<file path="config.mk">
export PLATFORM = ihp-sg13g2
export DESIGN_NAME = obstacle_spawner
export DESIGN_NICKNAME = d
export VERILOG_FILES = /design/src/rtl/obstacle_spawner_pkg.sv /design/src/rtl/obstacle_spawner.sv
export SDC_FILE = /design/constraint.sdc
export NUM_CORES = 1
export LEC_CHECK = 0
export BUFFER_PORTS_ARGS = -buffer_cell sg13g2_buf_2
export CAP_MARGIN = 20
export CORE_ASPECT_RATIO = 0.8
export CORE_MARGIN = 22
export CORE_UTILIZATION = 45
export DETAILED_ROUTE_END_ITERATION = 8
export GPL_TIMING_DRIVEN = 0
export PLACE_DENSITY = 0.78
export SLEW_MARGIN = 20
export SYNTH_ARGS = -nofsm -noshare
export SYNTH_HDL_FRONTEND = slang
export SYNTH_SLANG_ARGS = --single-unit
</file>
<file path="constraint.sdc">
create_clock -name clk -period 1.3 [get_ports clk]
set_input_delay 0.13 -clock clk [delete_from_list [all_inputs] [get_ports clk]]
set_output_delay 0.13 -clock clk [all_outputs]
set_load 0.05 [all_outputs]
</file>
<file path="src/rtl/obstacle_spawner_pkg.sv">
// Shared game definitions for the obstacle spawner: control states, field
// widths and the substitute value used when a captured seed would be zero.
package obstacle_spawner_pkg;

    localparam int unsigned SEED_W  = 4;
    localparam int unsigned RND_W   = 8;
    localparam int unsigned LANE_W  = 2;
    localparam int unsigned KIND_W  = 2;
    localparam int unsigned COUNT_W = 8;

    // The generator locks up on an all-zero seed, so zero is replaced by this.
    localparam logic [SEED_W-1:0] SEED_SUBST = 4'hA;

    typedef enum logic [2:0] {
        IDLE,
        SEED,
        DRAW,
        WAIT,
        OFFER
    } state_t;

    function automatic logic [SEED_W-1:0] safe_seed(input logic [SEED_W-1:0] raw);
        return (raw == '0) ? SEED_SUBST : raw;
    endfunction

endpackage

</file>
<file path="src/rtl/obstacle_spawner.sv">
// Obstacle spawner: seeds the random generator at game start, then uses its
// bytes to pick a frame-counted gap and, when the gap expires, a lane and kind
// that are offered to the playfield over a valid/ready handshake.
module obstacle_spawner
    import obstacle_spawner_pkg::*;
#(
    parameter int unsigned MIN_GAP = 8,
    parameter int unsigned CNT_W   = 5
) (
    input  logic                clk,
    input  logic                rst,
    input  logic                start,
    input  logic                stop,
    input  logic                frame_tick,
    input  logic [RND_W-1:0]    rnd,
    output logic [SEED_W-1:0]   seed,
    output logic                load,
    output logic                spawn_valid,
    input  logic                spawn_ready,
    output logic [LANE_W-1:0]   spawn_lane,
    output logic [KIND_W-1:0]   spawn_kind,
    output logic [COUNT_W-1:0]  spawn_count,
    output logic                busy
);

    state_t              state;
    state_t              state_next;
    logic [SEED_W-1:0]   fcnt;
    logic [CNT_W-1:0]    cnt;

    logic                load_next;
    logic                valid_next;
    logic                busy_next;

    logic                game_start;
    logic                capture;
    logic                transfer;
    logic                gap_load;
    logic                gap_step;

    // State register
    always_ff @(posedge clk or negedge rst) begin
        if (!rst) begin
            state <= IDLE;
        end else begin
            state <= state_next;
        end
    end

    // Next-state decode; stop overrides every other request
    always_comb begin
        state_next = state;
        if (stop) begin
            state_next = IDLE;
        end else begin
            unique case (state)
                IDLE:    if (start) state_next = SEED;
                SEED:    state_next = DRAW;
                DRAW:    state_next = WAIT;
                WAIT:    if (frame_tick && cnt == CNT_W'(1)) state_next = OFFER;
                OFFER:   if (spawn_valid && spawn_ready) state_next = DRAW;
                default: state_next = IDLE;
            endcase
        end
    end

    // Output decode: next values of the registered control outputs and datapath enables
    always_comb begin
        game_start = (state == IDLE)  && (state_next == SEED);
        capture    = (state == WAIT)  && (state_next == OFFER);
        transfer   = (state == OFFER) && (state_next == DRAW);
        gap_load   = (state == DRAW)  && (state_next == WAIT);
        gap_step   = (state == WAIT)  && (state_next == WAIT) && frame_tick;
        load_next  = game_start;
        valid_next = (state_next == OFFER);
        busy_next  = (state_next != IDLE);
    end

    // Registered control outputs, so nothing flows combinationally from inputs
    always_ff @(posedge clk or negedge rst) begin
        if (!rst) begin
            load        <= 1'b0;
            spawn_valid <= 1'b0;
            busy        <= 1'b0;
        end else begin
            load        <= load_next;
            spawn_valid <= valid_next;
            busy        <= busy_next;
        end
    end

    // Free-running entropy counter used for the seed
    always_ff @(posedge clk or negedge rst) begin
        if (!rst) begin
            fcnt <= '0;
        end else begin
            fcnt <= fcnt + SEED_W'(1);
        end
    end

    // Seed capture at game start; held until the next game
    always_ff @(posedge clk or negedge rst) begin
        if (!rst) begin
            seed <= '0;
        end else if (game_start) begin
            seed <= safe_seed(fcnt);
        end
    end

    // Frame gap counter: loaded from the high nibble in DRAW, stepped on frame ticks
    always_ff @(posedge clk or negedge rst) begin
        if (!rst) begin
            cnt <= '0;
        end else if (gap_load) begin
            cnt <= CNT_W'(MIN_GAP) + CNT_W'(rnd[7:4]);
        end else if (gap_step) begin
            cnt <= cnt - CNT_W'(1);
        end
    end

    // Lane/kind are cleared at game start and frozen from capture until the next capture
    always_ff @(posedge clk or negedge rst) begin
        if (!rst) begin
            spawn_lane <= '0;
            spawn_kind <= '0;
        end else if (game_start) begin
            spawn_lane <= '0;
            spawn_kind <= '0;
        end else if (capture) begin
            spawn_lane <= rnd[1:0];
            spawn_kind <= rnd[3:2];
        end
    end

    // Accepted-spawn counter, wraps naturally at its width
    always_ff @(posedge clk or negedge rst) begin
        if (!rst) begin
            spawn_count <= '0;
        end else if (game_start) begin
            spawn_count <= '0;
        end else if (transfer) begin
            spawn_count <= spawn_count + COUNT_W'(1);
        end
    end

endmodule

</file>
======== After elaboration in Yosys (flattened, before gate mapping) ========
Index checks and enable logic that the tools add are counted.
storage, ports and cells
  register bits ........................... 31
  input bits .............................. 14
  output and inout bits ................... 19
operators by class
  add/subtract/negate cells ............... 4
  equality and inequality tests ........... 9
  multiplexer cells ....................... 14
  reductions and logical operators ........ 14
operator list
  kind                                                                 count
  8-bit 2-to-1 mux                                                     2
  3-bit case mux with 5 select lines                                   1
  3-bit by 2-bit == test with 1-bit output (second input constant)     4
  3-bit 2-to-1 mux                                                     4
  5-bit 2-to-1 mux                                                     2
  8-bit by 1-bit adder with 8-bit output (second input constant)       1
  1-bit logical AND                                                    8
  2-bit 2-to-1 mux                                                     4
  3-bit by 1-bit == test with 1-bit output (second input constant)     2
  3-bit == test (second input constant)                                2
  2-bit nonzero test                                                   3
  4-bit by 4-bit adder with 5-bit output (first input constant)        1
  5-bit by 1-bit == test with 1-bit output (second input constant)     1
  5-bit by 1-bit subtractor with 5-bit output (second input constant)  1
  4-bit by 1-bit adder with 4-bit output (second input constant)       1
  4-bit zero test                                                      1
  4-bit 2-to-1 mux                                                     1
  3-bit zero test                                                      1
  3-bit nonzero test                                                   1

======== Depth between registers and ports, before layout ========
  depth after elaboration ................. 10
  depth in mapped cells ................... 8

======== Worst setup path after synthesis ========
OpenSTA, ideal clock, no wires.
  path kind ............................... flip-flop to flip-flop
  from .................................... reg spawn_count[1]
  to ...................................... reg spawn_count[6]
  library setup time ...................... 123 ps
  arrival ................................. 984 ps
  data required time ...................... 1,177 ps
  path slack .............................. 193 ps
  stages on the path, launching flop included .. 5
  buffers on the path ..................... 0
  path through ............................ dfrbpq_1 -> and4_1 -> nand3_1 -> or3_1 -> a21oi_1
between the ends
  cells in the longest elaborated chain, start to end .. 3
ends and longest elaborated chain
  item                                    RTL line                 text
  start: declaration                      obstacle_spawner.sv:22   output logic [COUNT_W-1:0] spawn_count,
  start signal: assignment                obstacle_spawner.sv:142  spawn_count <= spawn_count + COUNT_W'(1);
  8-bit by 1-bit adder with 8-bit output  obstacle_spawner.sv:142
  8-bit 2-to-1 mux                        obstacle_spawner.sv:141  end else if (transfer) begin
  8-bit 2-to-1 mux                        obstacle_spawner.sv:139  end else if (game_start) begin
No other way between the ends. The select of a mux whose other input is x is not followed.
A chain may end at the register's enable or synchronous reset.

======== Worst setup path in the final report ========
  from .................................... reg state[1]
  to ...................................... reg spawn_count[6]
between the ends
  cells in the longest elaborated chain, start to end .. 6
  elaborated cells between the ends (all ways) .. 16
  those cells by class .................... eq/ne: 6; mux: 6; reduce/logical: 4
ends and longest elaborated chain
  item                                                                                                  RTL line                                        text
  start: declaration                                                                                    obstacle_spawner.sv:26                          state_t state;
  start signal: assignment                                                                              obstacle_spawner.sv:46                          state <= state_next;
  3-bit == test, or another cell as far along                                                           obstacle_spawner.sv:56, obstacle_spawner.sv:71
  3-bit case mux with 5 select lines                                                                    obstacle_spawner.sv:56                          unique case (state)
  3-bit 2-to-1 mux                                                                                      obstacle_spawner.sv:53                          if (stop) begin
  3-bit by 1-bit == test with 1-bit output or 3-bit by 2-bit == test with 1-bit output (tied branches)  obstacle_spawner.sv:69, obstacle_spawner.sv:71
  1-bit logical AND (on tied branches)                                                                  obstacle_spawner.sv:69, obstacle_spawner.sv:71
  8-bit 2-to-1 mux or 2-bit nonzero test (tied branches)                                                -
Several ways; a longest one is shown, not always the timed one.

==> impl_metrics.ini <==
[worst_setup_path]
worst-endpoint-required_ns = 1.39
path_cells = buf_8, buf_2, nor3_2, buf_1, nand3_1, buf_4, or3_1, a21oi_1
timing.critical_path.from_type = flop
timing.critical_path.to_type = flop
critical_path.max_stage_delay_ns = 0.18
worstPathMaxFanout = 8
cell_count_of_the_worst_reg_to_reg_path = 8
timing.setup.critical_path_class = flop to flop
timing.critical_path.arrival_ns = 1.31
ff2ff_setup_slack_ns = 0.09
cpMaxStageDelayCell = sg13g2_dfrbpq_1
worst_path_dominant_cell_family = buffers and inverters
critical_path_cell_count = 8
worstPathBufferInverterCount = 4

[worst_hold_path]
whs_path_depth = 3
hold_class = input port to flop

[clock_tree]
cts_tree = done
clkSlewWorstSetupHoldPaths_ns = 0.04
maximum_number_of_buffers_from_clock_root_to_sink = 2
clkLatencyLatePin_ns = 0.22
postCtsHoldBufs = 0
clkSinkCount = 30
buffer_type_at_the_clock_tree_root = sg13g2_buf_4
clock_tree.htree_level_count = 3
cts-buffers-inserted = 9

[global_route]
grt_first_pass_wirelength_um = 8530
grt_start_max_net_pins = 9
grt_usage = 0.0520
antenna_found_initial = 0
grt_pass1_vias = 1385
global_route.overflow_total = 0

[routing]
drt_drc_violations_left = 0
viasPerCell = 5.91
drt-total-wl_um = 5310
firstDrtPassIters = 4
initialDrtViolationCount = 75
routedWlPerCell_um = 23.8
route.vias.total = 1318
drtAntennaViolNets = 0

[floorplanning]
std_cell_rows = 18
boundaryPins = 33
n_tap_cell = 0
fp.dieH_um = 115
coreArea_sq_mm = 0.00601
initial_utilization = 0.471
die_x_um = 133
dieArea_sq_mm = 0.0152

[synthesis]
synthCells = 166
synth-seq-cells = 30
avgSynthCellArea_sq_um = 17.0
synth-seq-area-share = 0.520
synth.cell_area_sq_mm = 0.00283
synth_warnings = 1
ys_types = 27
synth.net_count = 180

[timing]
rsz0062_at_grt = no
fin_worst_skew_ns = 0.00482
setup_failing_eps_final = 0
slew_headroom = 0.904
period_minus_slack_ns = 1.21
final.period_utilization = 0.934
hold_viol_final = 0
drv_fanout = 0
report.final.slew_viol_count = 0
fmaxAchievable_mhz = 823
tightestPinTransition_ns = 0.241

[placed_design]
port-buffer-count = 32
post-place-cells = 208
post-dp-hpwl_um = 4160
gp_congestion = 0.528

[finish]
final_cells = 223
final_common_cell = sg13g2_buf_2
antenna_cells = 0
area_delta_synth_final_pct = 19.6
mostFrequentLayoutCells = sg13g2_buf_2, sg13g2_dfrbpq_1, sg13g2_o21ai_1
layout-drive-gt1-share = 0.247
num-nets-final = 237

[power]
powerDensity_mw_per_mm2 = 669
total_power_uw = 2260
leakagePower_uw = 0.183
ir_drop_uv = 4820

[run_status]
outcome = finished clean

[job]
drv_cap = 0
[final timing paths]
kind / startpoint / to
max reg2reg: state[1] / spawn_count[6]
min in group asynchronous: rst / spawn_count[4]
max: state[1] / spawn_count[6]
min: rnd[4] / cnt[0]
min reg2reg: seed[0] / seed[0]
max in group asynchronous: rst / fcnt[1]
[metal layers]
metal	share of wire	wire, um	up-vias	track usage
Metal2	0.56	3000	581	0.141
Metal5	0	0	-	0
Metal4	0.017	91	0	0
Metal1	-	-	714	-
Metal3	0.42	2220	23	0.0761
[Yosys cell counts]
cell type        number  area share
sg13g2_a21o_1         2      0.0090
sg13g2_mux2_1         8       0.051
sg13g2_a22oi_1        5       0.019
sg13g2_buf_1          2      0.0051
sg13g2_dfrbpq_1      30        0.52
sg13g2_or3_1          5       0.022
sg13g2_and2_1         6       0.019
sg13g2_or4_1          3       0.015
sg13g2_nand3_1       10       0.032
sg13g2_buf_8          1      0.0083
sg13g2_and4_1         2       0.010
sg13g2_or2_1          2      0.0064
sg13g2_xor2_1         5       0.026
sg13g2_inv_1         14       0.027
sg13g2_nand2b_1       2      0.0064
sg13g2_a21oi_1        4       0.013
sg13g2_nor3_2         1      0.0058
sg13g2_buf_4          2       0.010
sg13g2_nor3_1         5       0.016
sg13g2_xnor2_1        2       0.010
sg13g2_nor2b_1        2      0.0064
sg13g2_nand4_1        4       0.015
sg13g2_nand2_1       11       0.028
sg13g2_o21ai_1       21       0.067
sg13g2_nor4_1         3       0.012
sg13g2_nor2_1        10       0.026
sg13g2_buf_2          4       0.013
[metrics by stage]
stage | setup slack, ns | TNS (ns) | hold slack (ns) | instance area [sq um] | utilization
after floorplan | 0.193 | 0 | 0.183 | 2830 | -
after global placement | 0.160 | 0 | 0.274 | 3120 | 0.519
after detailed placement | -0.168 | -0.752 | 0.285 | 3190 | 0.531
after CTS | 0.0374 | 0 | 0.0807 | 3360 | 0.559
after global routing | 0.00134 | 0 | 0.0831 | 3380 | 0.563
final | 0.0853 | 0 | 0.0908 | 3380 | 0.563
[sequential cells by signal (all words and copies together) (netlist names)]
name,count
cnt,5
state,2
spawn_lane,2
seed,4
load,1
spawn_count,8
busy,1
spawn_kind,2
spawn_valid,1
fcnt,4
[final cells by class]
cell class                 count  area [sq um]
fill                         328          2630
multi-input combinational    113          1190
buffer                         9           103
clock buffer                   9           131
inverter                      14          76.2
timing repair buffer          46           405
clock inverter                 2          10.9
sequential                    30          1470
[cell families after synthesis]
logic type / count (synthesis) / synth area share
mux: 8 / 0.0513
flops: 30 / 0.520
compound gates: 32 / 0.108
buf+inv: 23 / 0.0635
xor+xnor: 7 / 0.0359
simple gates: 66 / 0.221
[where the power goes]
part	total [uW]	switching [uW]	internal (uW)
clock network	472	215	257
registers	1440	52.8	1380
logic	354	212	142
[timing repair]
| item | in CTS | in global routing |
|---|---|---|
| setup buffers | 2 | 2 |
| endpoints found under the setup margin | 8 | 8 |
| pin swaps | 2 | 1 |
| gates resized for setup | 2 | 3 |
[worst register-to-register path: stages (launching register included)]
cell,delay (ns)
sg13g2_dfrbpq_1,0.18
sg13g2_buf_8,0.07
sg13g2_buf_2,0.11
sg13g2_nor3_2,0.11
sg13g2_buf_1,0.16
sg13g2_nand3_1,0.12
sg13g2_buf_4,0.11
sg13g2_or3_1,0.15
sg13g2_a21oi_1,0.07
No activity file was read; power rests on OpenSTA's default activity.
